===== config.mk =====
export PLATFORM = ihp-sg13g2
export DESIGN_NAME = hazard_ctrl
export DESIGN_NICKNAME = d
export VERILOG_FILES = /design/src/rtl/hazard_ctrl.sv
export SDC_FILE = /design/constraint.sdc
export NUM_CORES = 1
export LEC_CHECK = 0
export CAP_MARGIN = 20
export CORE_MARGIN = 25
export CORE_UTILIZATION = 30
export DETAILED_ROUTE_END_ITERATION = 8
export DONT_BUFFER_PORTS = 1
export PLACE_DENSITY = 0.43
export SYNTH_ARGS = -nofsm -noshare
export SYNTH_HDL_FRONTEND = slang
export SYNTH_SLANG_ARGS = --single-unit

===== constraint.sdc =====
create_clock -name clk -period 1.2 [get_ports clk]
set_input_delay 0.12 -clock clk [delete_from_list [all_inputs] [get_ports clk]]
set_output_delay 0.12 -clock clk [all_outputs]
set_load 0.1 [all_outputs]

===== src/rtl/hazard_ctrl.sv =====
// Pipeline hazard controller: load-use and branch-operand stalls, redirect flushes,
// memory wait holds and halt draining, with saturating stall/flush event counters.
module hazard_ctrl (
  input  logic        clk,
  input  logic        rst,
  input  logic        ID_EX_MemRead,
  input  logic        ID_EX_RegWrite,
  input  logic [4:0]  ID_EX_WriteReg,
  input  logic        EX_MEM_MemRead,
  input  logic [4:0]  EX_MEM_WriteReg,
  input  logic        EX_MEM_MemAccess,
  input  logic [4:0]  IF_ID_Rs,
  input  logic [4:0]  IF_ID_Rt,
  input  logic        ID_UsesRt,
  input  logic        ID_Branch,
  input  logic        ID_BranchTaken,
  input  logic        ID_Jump,
  input  logic        ID_Halt,
  input  logic        imem_ready,
  input  logic        dmem_ready,
  output logic        PCWrite,
  output logic        IF_ID_Write,
  output logic        IF_Flush,
  output logic        ID_EX_Bubble,
  output logic        Pipe_Hold,
  output logic        Halted,
  output logic [15:0] StallCount,
  output logic [15:0] FlushCount
);

  typedef enum logic [1:0] {RUN, STALL, DRAIN, HALTED} state_t;

  state_t     state, state_nxt;
  logic [1:0] drain_cnt, drain_nxt;
  logic       stall_inc, flush_inc;
  logic       ex_match, mem_match;
  logic       hazard, branch_after_load, dhold, redirect;

  function automatic logic reg_match(input logic [4:0] r, input logic [4:0] rs,
                                     input logic [4:0] rt, input logic uses_rt);
    return (r != 5'd0) && ((r == rs) || (uses_rt && (r == rt)));
  endfunction

  function automatic logic [15:0] sat_inc(input logic [15:0] v);
    return (v == 16'hFFFF) ? v : v + 16'd1;
  endfunction

  assign ex_match          = reg_match(ID_EX_WriteReg, IF_ID_Rs, IF_ID_Rt, ID_UsesRt);
  assign mem_match         = reg_match(EX_MEM_WriteReg, IF_ID_Rs, IF_ID_Rt, ID_UsesRt);
  assign branch_after_load = ID_Branch && ID_EX_MemRead && ex_match;
  assign hazard            = (ID_EX_MemRead && ex_match)
                           || (ID_Branch && ID_EX_RegWrite && ex_match)
                           || (ID_Branch && EX_MEM_MemRead && mem_match);
  assign dhold             = EX_MEM_MemAccess && !dmem_ready;
  assign redirect          = (ID_Branch && ID_BranchTaken) || ID_Jump;

  always_comb begin
    state_nxt    = state;
    drain_nxt    = drain_cnt;
    PCWrite      = 1'b0;
    IF_ID_Write  = 1'b0;
    IF_Flush     = 1'b0;
    ID_EX_Bubble = 1'b0;
    Pipe_Hold    = 1'b0;
    Halted       = 1'b0;
    stall_inc    = 1'b0;
    flush_inc    = 1'b0;
    if (rst) begin
      IF_Flush     = 1'b1;
      ID_EX_Bubble = 1'b1;
      state_nxt    = RUN;
      drain_nxt    = 2'd0;
    end else if (state == HALTED) begin
      IF_Flush     = 1'b1;
      ID_EX_Bubble = 1'b1;
      Halted       = 1'b1;
    end else if (dhold) begin
      // Memory wait freezes everything, including a drain in progress
      Pipe_Hold = 1'b1;
      stall_inc = 1'b1;
    end else if (state == DRAIN) begin
      IF_Flush     = 1'b1;
      ID_EX_Bubble = 1'b1;
      drain_nxt    = drain_cnt - 2'd1;
      if (drain_cnt <= 2'd1) state_nxt = HALTED;
    end else if (state == STALL) begin
      ID_EX_Bubble = 1'b1;
      stall_inc    = 1'b1;
      state_nxt    = RUN;
    end else if (hazard) begin
      ID_EX_Bubble = 1'b1;
      stall_inc    = 1'b1;
      // A branch needing a loaded value waits one extra cycle in STALL
      if (branch_after_load) state_nxt = STALL;
    end else if (ID_Halt) begin
      IF_Flush     = 1'b1;
      ID_EX_Bubble = 1'b1;
      flush_inc    = 1'b1;
      drain_nxt    = 2'd3;
      state_nxt    = DRAIN;
    end else if (redirect) begin
      PCWrite   = 1'b1;
      IF_Flush  = 1'b1;
      flush_inc = 1'b1;
    end else if (!imem_ready) begin
      IF_Flush  = 1'b1;
      stall_inc = 1'b1;
    end else begin
      PCWrite     = 1'b1;
      IF_ID_Write = 1'b1;
    end
  end

  always_ff @(posedge clk) begin
    if (rst) begin
      state      <= RUN;
      drain_cnt  <= 2'd0;
      StallCount <= 16'd0;
      FlushCount <= 16'd0;
    end else begin
      state     <= state_nxt;
      drain_cnt <= drain_nxt;
      if (stall_inc) StallCount <= sat_inc(StallCount);
      if (flush_inc) FlushCount <= sat_inc(FlushCount);
    end
  end

endmodule


===== ihp-sg13g2_excerpts/config.mk =====
# Some lines of ihp-sg13g2/config.mk
# A value set with ?= is a default, which the design's own settings replace.
export DONT_USE_CELLS += \
sg13g2_lgcp_1 \
sg13g2_sighold \
sg13g2_slgcp_1 \
sg13g2_dfrbp_2
export IO_PLACER_V ?= Metal2
export IO_PLACER_H ?= Metal3
export MIN_ROUTING_LAYER    ?= Metal2
export MAX_ROUTING_LAYER    ?= Metal5

===== ihp-sg13g2_excerpts/tech.lef =====
# Some lines of ihp-sg13g2/lef/sg13g2_tech.lef
LAYER Metal1
  TYPE ROUTING ;
  DIRECTION HORIZONTAL ;
  PITCH 0.42 ;
  WIDTH 0.16 ;
END Metal1
LAYER Metal2
  TYPE ROUTING ;
  DIRECTION VERTICAL ;
  PITCH 0.48 ;
  WIDTH 0.20 ;
END Metal2
LAYER Metal3
  TYPE ROUTING ;
  DIRECTION HORIZONTAL ;
  PITCH 0.42 ;
  WIDTH 0.20 ;
END Metal3
LAYER Metal4
  TYPE ROUTING ;
  DIRECTION VERTICAL ;
  PITCH 0.48 ;
  WIDTH 0.20 ;
END Metal4
LAYER Metal5
  TYPE ROUTING ;
  DIRECTION HORIZONTAL ;
  PITCH 0.42 ;
  WIDTH 0.20 ;
END Metal5
# Some lines of ihp-sg13g2/lef/sg13g2_stdcell.lef
SITE CoreSite
  CLASS CORE ;
  SIZE 0.48 BY 3.78 ;
END CoreSite

===== ihp-sg13g2_excerpts/setRC.tcl =====
# Some lines of ihp-sg13g2/setRC.tcl
# Resistance in kohm and capacitance in pF, per um of wire. Final timing uses extracted values instead.
set_layer_rc -layer Metal2 -resistance 2.53519E-03 -capacitance 1.69121E-04
set_layer_rc -layer Metal3 -resistance 1.54329E-03 -capacitance 1.82832E-04
set_layer_rc -layer Metal4 -resistance 6.31424E-04 -capacitance 1.66454E-04
set_layer_rc -layer Metal5 -resistance 6.84051E-04 -capacitance 8.57431E-05
set_wire_rc -signal -resistance 2.07259E-03 -capacitance 1.73072E-04
set_wire_rc -clock -resistance 2.48603E-03 -capacitance 1.44812E-04

===== ihp-sg13g2_excerpts/cells.lib =====
/* Parts of the Liberty data used for synthesis and timing (excerpt, values as in the source). It
   holds, for a selection of cell families, the type with the most total area after synthesis. Some
   cells of the worst setup path after layout are included. Some of that path's arcs have their
   delay table, in full. Further tables are examples, with their first few index points only.
   Everything else is left out. */
/* ihp-sg13g2/lib/sg13g2_stdcell_typ_1p20V_25C.lib */
library (sg13g2_stdcell_typ_1p20V_25C) {
  delay_model : table_lookup;
  capacitive_load_unit (1,pf);
  leakage_power_unit : "1pW";
  time_unit : "1ns";
  voltage_unit : "1V";
  nom_temperature : 25;
  nom_voltage : 1.2;
  operating_conditions (sg13g2_stdcell_typ_1p20V_25C) {
    process : 1;
    temperature : 25;
    voltage : 1.2;
  }
  power_lut_template (POWER_7x7ds1) {
    variable_1 : input_transition_time;
    variable_2 : total_output_net_capacitance;
  }
  lu_table_template (TIMING_DELAY_7x7ds1) {
    variable_1 : input_net_transition;
    variable_2 : total_output_net_capacitance;
  }
  power_lut_template (passive_POWER_7x1ds1) {
    variable_1 : input_transition_time;
  }
  cell (sg13g2_buf_2) {
    area : 9.072;
    pin (X) {
      direction : "output";
      function : "A";
      max_capacitance : 0.6;
      timing () {
        related_pin : "A";
        timing_sense : positive_unate;
        timing_type : combinational;
        cell_rise (TIMING_DELAY_7x7ds1) {
          index_1 ("0.0186, 0.0966, 0.174, 0.3294, 0.6408, 1.263, 2.5074");
          index_2 ("0.001, 0.0468, 0.078, 0.1296, 0.216, 0.36, 0.6");
          values ( \
            "0.0560683, 0.126202, 0.169967, 0.241918, 0.362315, 0.562233, 0.895548", \
            "0.0935084, 0.164723, 0.20844, 0.280341, 0.400506, 0.601202, 0.934418", \
            "0.117733, 0.190429, 0.234213, 0.306203, 0.42641, 0.626761, 0.960431", \
            "0.152792, 0.229717, 0.272788, 0.344359, 0.46425, 0.664215, 0.997503", \
            "0.200937, 0.287749, 0.330368, 0.401223, 0.520785, 0.719891, 1.05289", \
            "0.26609, 0.368462, 0.411913, 0.48229, 0.601108, 0.800279, 1.13212", \
            "0.354724, 0.48041, 0.528316, 0.600564, 0.719995, 0.917843, 1.24889" \
          );
        }
      }
    }
    pin (A) {
      direction : "input";
      capacitance : 0.00261926;
      rise_capacitance : 0.002663;
      fall_capacitance : 0.00257552;
    }
  }
  cell (sg13g2_dfrbpq_1) {
    area : 48.9888;
    cell_leakage_power : 510.516;
    pin (Q) {
      direction : "output";
      function : "IQ";
      max_capacitance : 0.3;
    }
    pin (CLK) {
      direction : "input";
      capacitance : 0.00276968;
      rise_capacitance : 0.00296935;
      fall_capacitance : 0.00253673;
      internal_power () {
        rise_power (passive_POWER_7x1ds1) {
          index_1 ("0.0186, 0.0966");
          values ( \
            "0.0110468, 0.0106605" \
          );
        }
      }
    }
    pin (D) {
      direction : "input";
      capacitance : 0.00141962;
      rise_capacitance : 0.00140953;
      fall_capacitance : 0.00142972;
    }
    pin (RESET_B) {
      direction : "input";
      capacitance : 0.00508666;
      rise_capacitance : 0.00509659;
      fall_capacitance : 0.00507838;
    }
    ff (IQ,IQN) {
      clear : "RESET_B'";
      clocked_on : "CLK";
      next_state : "D";
    }
  }
  cell (sg13g2_nand2_2) {
    area : 10.8864;
    pin (Y) {
      direction : "output";
      function : "!(A*B)";
      max_capacitance : 0.6;
      timing () {
        related_pin : "B";
        timing_sense : negative_unate;
        timing_type : combinational;
        cell_rise (TIMING_DELAY_7x7ds1) {
          index_1 ("0.0186, 0.0966, 0.174, 0.3294, 0.6408, 1.263, 2.5074");
          index_2 ("0.001, 0.0468, 0.078, 0.1296, 0.216, 0.36, 0.6");
          values ( \
            "0.0246127, 0.0903247, 0.133784, 0.205462, 0.325464, 0.525477, 0.858124", \
            "0.0487727, 0.133504, 0.17829, 0.250165, 0.370137, 0.570481, 0.902809", \
            "0.0611994, 0.168046, 0.21761, 0.292105, 0.412426, 0.612261, 0.945095", \
            "0.0776601, 0.22231, 0.28416, 0.370306, 0.49817, 0.700453, 1.03333", \
            "0.0970966, 0.301209, 0.384331, 0.496352, 0.649772, 0.871069, 1.21215", \
            "0.117837, 0.402762, 0.52099, 0.672913, 0.87744, 1.15228, 1.53852", \
            "0.135257, 0.528177, 0.697817, 0.918504, 1.20165, 1.57283, 2.06489" \
          );
        }
      }
    }
    pin (A) {
      direction : "input";
      capacitance : 0.00559162;
      rise_capacitance : 0.00568422;
      fall_capacitance : 0.00549903;
    }
    pin (B) {
      direction : "input";
      capacitance : 0.00571313;
      rise_capacitance : 0.00595231;
      fall_capacitance : 0.00547395;
    }
  }
  cell (sg13g2_nor2_1) {
    area : 7.2576;
    cell_leakage_power : 82.9235;
    pin (Y) {
      direction : "output";
      function : "!(A+B)";
      max_capacitance : 0.3;
      internal_power () {
        related_pin : "B";
        rise_power (POWER_7x7ds1) {
          index_1 ("0.0186, 0.0966");
          index_2 ("0.001, 0.0234, 0.039");
          values ( \
            "0.00214703, 0.00254861, 0.00255102", \
            "0.00206685, 0.00230515, 0.00233929" \
          );
        }
      }
    }
    pin (A) {
      direction : "input";
      capacitance : 0.00304068;
      rise_capacitance : 0.00301218;
      fall_capacitance : 0.00306918;
    }
    pin (B) {
      direction : "input";
      capacitance : 0.00291906;
      rise_capacitance : 0.00299277;
      fall_capacitance : 0.00284534;
    }
  }
  cell (sg13g2_xor2_1) {
    area : 14.5152;
    cell_leakage_power : 184.817;
    pin (X) {
      direction : "output";
      function : "(A^B)";
      max_capacitance : 0.3;
    }
    pin (A) {
      direction : "input";
      capacitance : 0.00574527;
      rise_capacitance : 0.00581365;
      fall_capacitance : 0.00567688;
    }
    pin (B) {
      direction : "input";
      capacitance : 0.00513561;
      rise_capacitance : 0.00521677;
      fall_capacitance : 0.00505445;
    }
  }
}

=== Use of the excerpt's cells after synthesis ===
{| class="wikitable"
|+ Instances and area
! cell !! count !! area of all instances (um^2)
|-
| dfrbpq_1 || 36 || 1,763.6
|-
| nor2_1 || 36 || 261.3
|-
| xor2_1 || 17 || 246.8
|-
| types not in the excerpt (31) || 190 || 2,021.2
|-
| all cells || 279 || 4,292.8
|}

=== Worst setup path after layout, arc by arc ===
With extracted wires. A load is pins plus wire; the timer also models wire resistance, so a delay can differ from the table's value at that load.

* Path type: register to register
* Clock arrival at the launching flip-flop: 0.2234 ns

{| class="wikitable"
|+ Arc by arc
! cell !! pins !! edge in and out !! input wire delay (ns) !! slew at the input (ns) !! output load (pF) !! arc delay (ns)
|-
| dfrbpq_2 || CLK->Q || rise->rise || 0.0000 || 0.0419 || 0.0075 || 0.1888
|-
| and4_2 || D->X || rise->rise || 0.0001 || 0.0304 || 0.0101 || 0.1919
|-
| nand4_1 || A->Y || rise->fall || 0.0001 || 0.0543 || 0.0091 || 0.1352
|-
| nor2_2 || B->Y || fall->rise || 0.0001 || 0.1341 || 0.0147 || 0.1116
|-
| buf_2 || A->X || rise->rise || 0.0001 || 0.0932 || 0.0066 || 0.1006
|-
| inv_2 || A->Y || rise->fall || 0.0000 || 0.0284 || 0.0087 || 0.0292
|-
| nor3_2 || C->Y || fall->rise || 0.0001 || 0.0204 || 0.0071 || 0.0745
|-
| buf_2 || A->X || rise->rise || 0.0000 || 0.0998 || 0.0167 || 0.1189
|-
| nor3_2 || C->Y || rise->fall || 0.0001 || 0.0466 || 0.0165 || 0.0506
|-
| buf_1 || A->X || fall->fall || 0.0002 || 0.0558 || 0.0064 || 0.0817
|-
| nand2_2 || B->Y || fall->rise || 0.0001 || 0.0299 || 0.0069 || 0.0370
|-
| mux2_1 || S->X || rise->fall || 0.0001 || 0.0307 || 0.0018 || 0.1463
|}

* Arrival: 1.4908 ns
* Data required time: 1.3118 ns
* Setup slack: -0.1789 ns

==> out/metrics.yaml <==
outcome: "complete, but fails checks"
violations_in_the_final_reports: "negative hold slack, negative setup slack"
place_hpwl_um: 7871
floorplan.die_area_mm2: 0.02877
grt_start_max_net_pins: 48
die_h_um: 169.6
static_leak_nw: 527.1
num_tap_cells: 0
fraction_of_layout_cells_with_a_size_suffix_above_1_pct: 23.22
switching_share_pct: 20.20
cts.sink_count: 36
numPortBuffers: 0
rows: 31
rsz0062_at_grt: "yes"
crit_path_start: "FlushCount[3]"
critPathLaunchType: "flip-flop"
r2r_slack_ps: -180
vias: 2162
multi_input_area_mm2: 0.002549
htree_levels: 3
timing.critical_path.required_ps: 1310
critical_path_fanouts_max: 4
area_growth_syn_to_layout_pct: 34.78
regArea_mm2: 0.001787
synth_flop_cell: "sg13g2_dfrbpq_1"
hold_viol: 24
cts.path.max_buffers: 2
drc: 0
worst_r2r_startpoint: "FlushCount[3]"
timing.max_slew.rel_slack_pct: 78.86
power_density_mw_per_mm2: 457.6
fin_hold_ws_ps: -48.88
place_congestion: 0.5171
cell_internal_pwr_mw: 2.112
finalNetCount: 450
floorplan.initialDensity_pct: 30.78
synth_cells: 279
post_drt_wl_per_cell_um: 22.86
worst_setup_hold_path_clk_slew_ps: 40
synth_area_per_cell_um2: 15.39
core-area_mm2: 0.01395
post_route_metal2_wirelength_um: 4956
grt_first_pass_wirelength_um: 15030
synthDistinctLibCells: 34
global_route_overflow: 0
cts_tree: "built"
cts.root.buffer_cell: "sg13g2_buf_4"
drt_iter0_drc: 92
drt_first_pass_iters: 4
pin_count: 71
yosys_warnings: 1
min_path_type: "input pin to flip-flop"
post_route_core_utilization_pct: 41.48
setup.worst_path.end: "FlushCount[4]"
share_comb_of_total_power_pct: 14.2
critical_path_class: "flip-flop to flip-flop"
grt_pass1_vias: 2374
final_antenna_net_count: 0
worst-slew-pin-transition_ps: 530.0
die_width_um: 169.6
routed_wl_um: 9646
wl_metal3_um: 4653
post-layout-total-power_mw: 2.648
ys_seq_area_share_pct: 41.08
finalCritPeriodShare_pct: 114.9
mappedNetlistArea_mm2: 0.004293
clkPwrFrac_pct: 22.8
synth.ff_latch_count: 36
globalRouteTotalUtil_pct: 4.662
worst-endpoint-arrival_ps: 1490
wl_metal4_um: 37
final_period_minus_worst_setup_slack_ps: 1379
max_cap_violations: 0
drv_fanout: 0
number_of_fill_cells: 909
grt_antenna_before_repair: 0
crit_path_end_kind: "flip-flop"
report.final.setup_viol: 31
final_critical_path_setup_slack_ps: -178.9
vias_per_cell: 5.123
vdd_ir_drop_max_v: 0.004742
final-max-slew-violation-count: 0
antenna_cells: 0
p_sw_mw: 0.5349
max_freq_ghz: 0.7252
clk-insertion-delay-late_ps: 230
fin_skew_ps: 7.883
worst_r2r_path_depth: 11
regToRegEndpoint: "FlushCount[4]"
power.sequential.fraction_pct: 63.0
tritoncts.num_buffers: 9
-- cells in the final DEF (no fill, tap or decap), types with 12 or more instances in the layout --
| cell type | n |
|---|---|
| sg13g2_nand2_1 | 12 |
| sg13g2_dfrbpq_2 | 13 |
| sg13g2_nor3_2 | 17 |
| sg13g2_a21oi_1 | 14 |
| sg13g2_inv_1 | 21 |
| sg13g2_dfrbpq_1 | 23 |
| sg13g2_nand3_1 | 14 |
| sg13g2_buf_1 | 81 |
| sg13g2_tiehi | 36 |
| sg13g2_nor2_1 | 32 |
| sg13g2_nor4_2 | 12 |
| sg13g2_xor2_1 | 17 |
| sg13g2_xnor2_1 | 14 |
| sg13g2_buf_2 | 12 |
-- metal layers --
| layer | global-route usage [%] | vias up | share of wire [%] |
|---|---|---|---|
| Metal5 | 0 | - | 0 |
| Metal4 | 0 | 0 | 0.38 |
| Metal3 | 8.242 | 12 | 48 |
| Metal2 | 10.64 | 925 | 51 |
| Metal1 | - | 1225 | - |
-- registers in the layout, summed over array words and instances (netlist names) --
register and count:
StallCount 16, FlushCount 16, state 2, drain_cnt 2
-- worst max-delay path: stages (launching register included) --
cell and delay [ps]:
sg13g2_dfrbpq_2 190, sg13g2_and4_2 190, sg13g2_nand4_1 140, sg13g2_nor2_2 110, sg13g2_buf_2 100, sg13g2_inv_2 30
sg13g2_nor3_2 70, sg13g2_buf_2 120, sg13g2_nor3_2 50, sg13g2_buf_1 80, sg13g2_nand2_2 40, sg13g2_mux2_1 150
-- power by group through the flow --
stage               Combinational, mW  Sequential (mW)  Clock, mW
global placement                0.359             1.69          0
finish                          0.375             1.67      0.603
global route                    0.411             1.67      0.694
detailed placement              0.361             1.69          0
floorplan                       0.226             1.74          0
CTS                             0.370             1.67      0.637
-- area by class of cell --
type / count / share of cell area (%)
timing repair buffer: 100 / 15.80
clock buffer: 12 / 2.634
inverter: 18 / 1.725
tie: 36 / 4.516
sequential: 36 / 30.89
clock inverter: 4 / 0.3763
multi-input combinational: 216 / 44.06
-- cells in the mapped netlist (2+ instances only) --
cell type        count  area share (%)
sg13g2_and3_1        2            0.59
sg13g2_nand4_1       4             1.0
sg13g2_and2_1        7             1.5
sg13g2_nand2_1      17             2.9
sg13g2_dfrbpq_1     36              41
sg13g2_a21oi_2       4             1.4
sg13g2_a21o_1        5             1.5
sg13g2_xor2_1       17             5.7
sg13g2_nand3b_1      4             1.2
sg13g2_inv_1        17             2.2
sg13g2_mux2_1        9             3.8
sg13g2_nor4_2        3             1.5
sg13g2_nor4_1       10             2.5
sg13g2_buf_8         2             1.1
sg13g2_nor2_2        2            0.51
sg13g2_nand3_1      14             3.0
sg13g2_nor3_2        7             2.7
sg13g2_xnor2_1      14             4.7
sg13g2_and4_1        3             1.0
sg13g2_buf_1         5            0.85
sg13g2_nor2b_1       9             1.9
sg13g2_nand2b_1      6             1.3
sg13g2_nor3_1       16             3.4
sg13g2_o21ai_1       6             1.3
sg13g2_a21oi_1      16             3.4
sg13g2_nor2_1       36             6.1
-- worst min-delay path by stage --
stage | from | to | slack (ps) | cells after the start
2_1_floorplan | ID_Halt | state[1] | 230 | 2
3_3_place_gp | rst | StallCount[11] | 220 | 1
4_1_cts | rst | StallCount[11] | -30 | 1
3_5_place_dp | rst | StallCount[11] | 210 | 1
5_1_grt | rst | StallCount[11] | -50 | 1
6_report | rst | StallCount[11] | -50 | 1
-- stage by stage --
step                      instance area, µm²  instances  setup slack [ps]  hold slack [ps]  setup TNS [ps]
after floorplan                         4723        314            -463.1            230.5          -11280
after global placement                  5407        395            -226.8            216.4           -5327
after detailed placement                5407        395            -230.6            214.0           -5528
after CTS                               5683        416            -188.9           -33.80           -4170
after global routing                    5786        422            -324.5           -50.16           -7883
final                                   5786        422            -178.9           -48.88           -3353
-- what timing repair did --
action                                  CTS  global route
pin swaps                                19            18
endpoints found under the setup margin   36            36
resized for setup                        13            12
cloned                                    0             0
endpoints found under the hold margin    18            24
setup buffers                             5             6
-- cell families (layout without fill, tap and decap cells) --
family	Yosys count	count (layout)	share of synthesized area (%)
buf+inv	26	134	4.607
compound gates	32	32	7.734
flops	36	36	41.08
xor+xnor	31	31	10.48
mux	9	9	3.804
simple gates	144	144	32.12
other cells	1	36	0.1691
No activity file was read; power rests on OpenSTA's default activity.
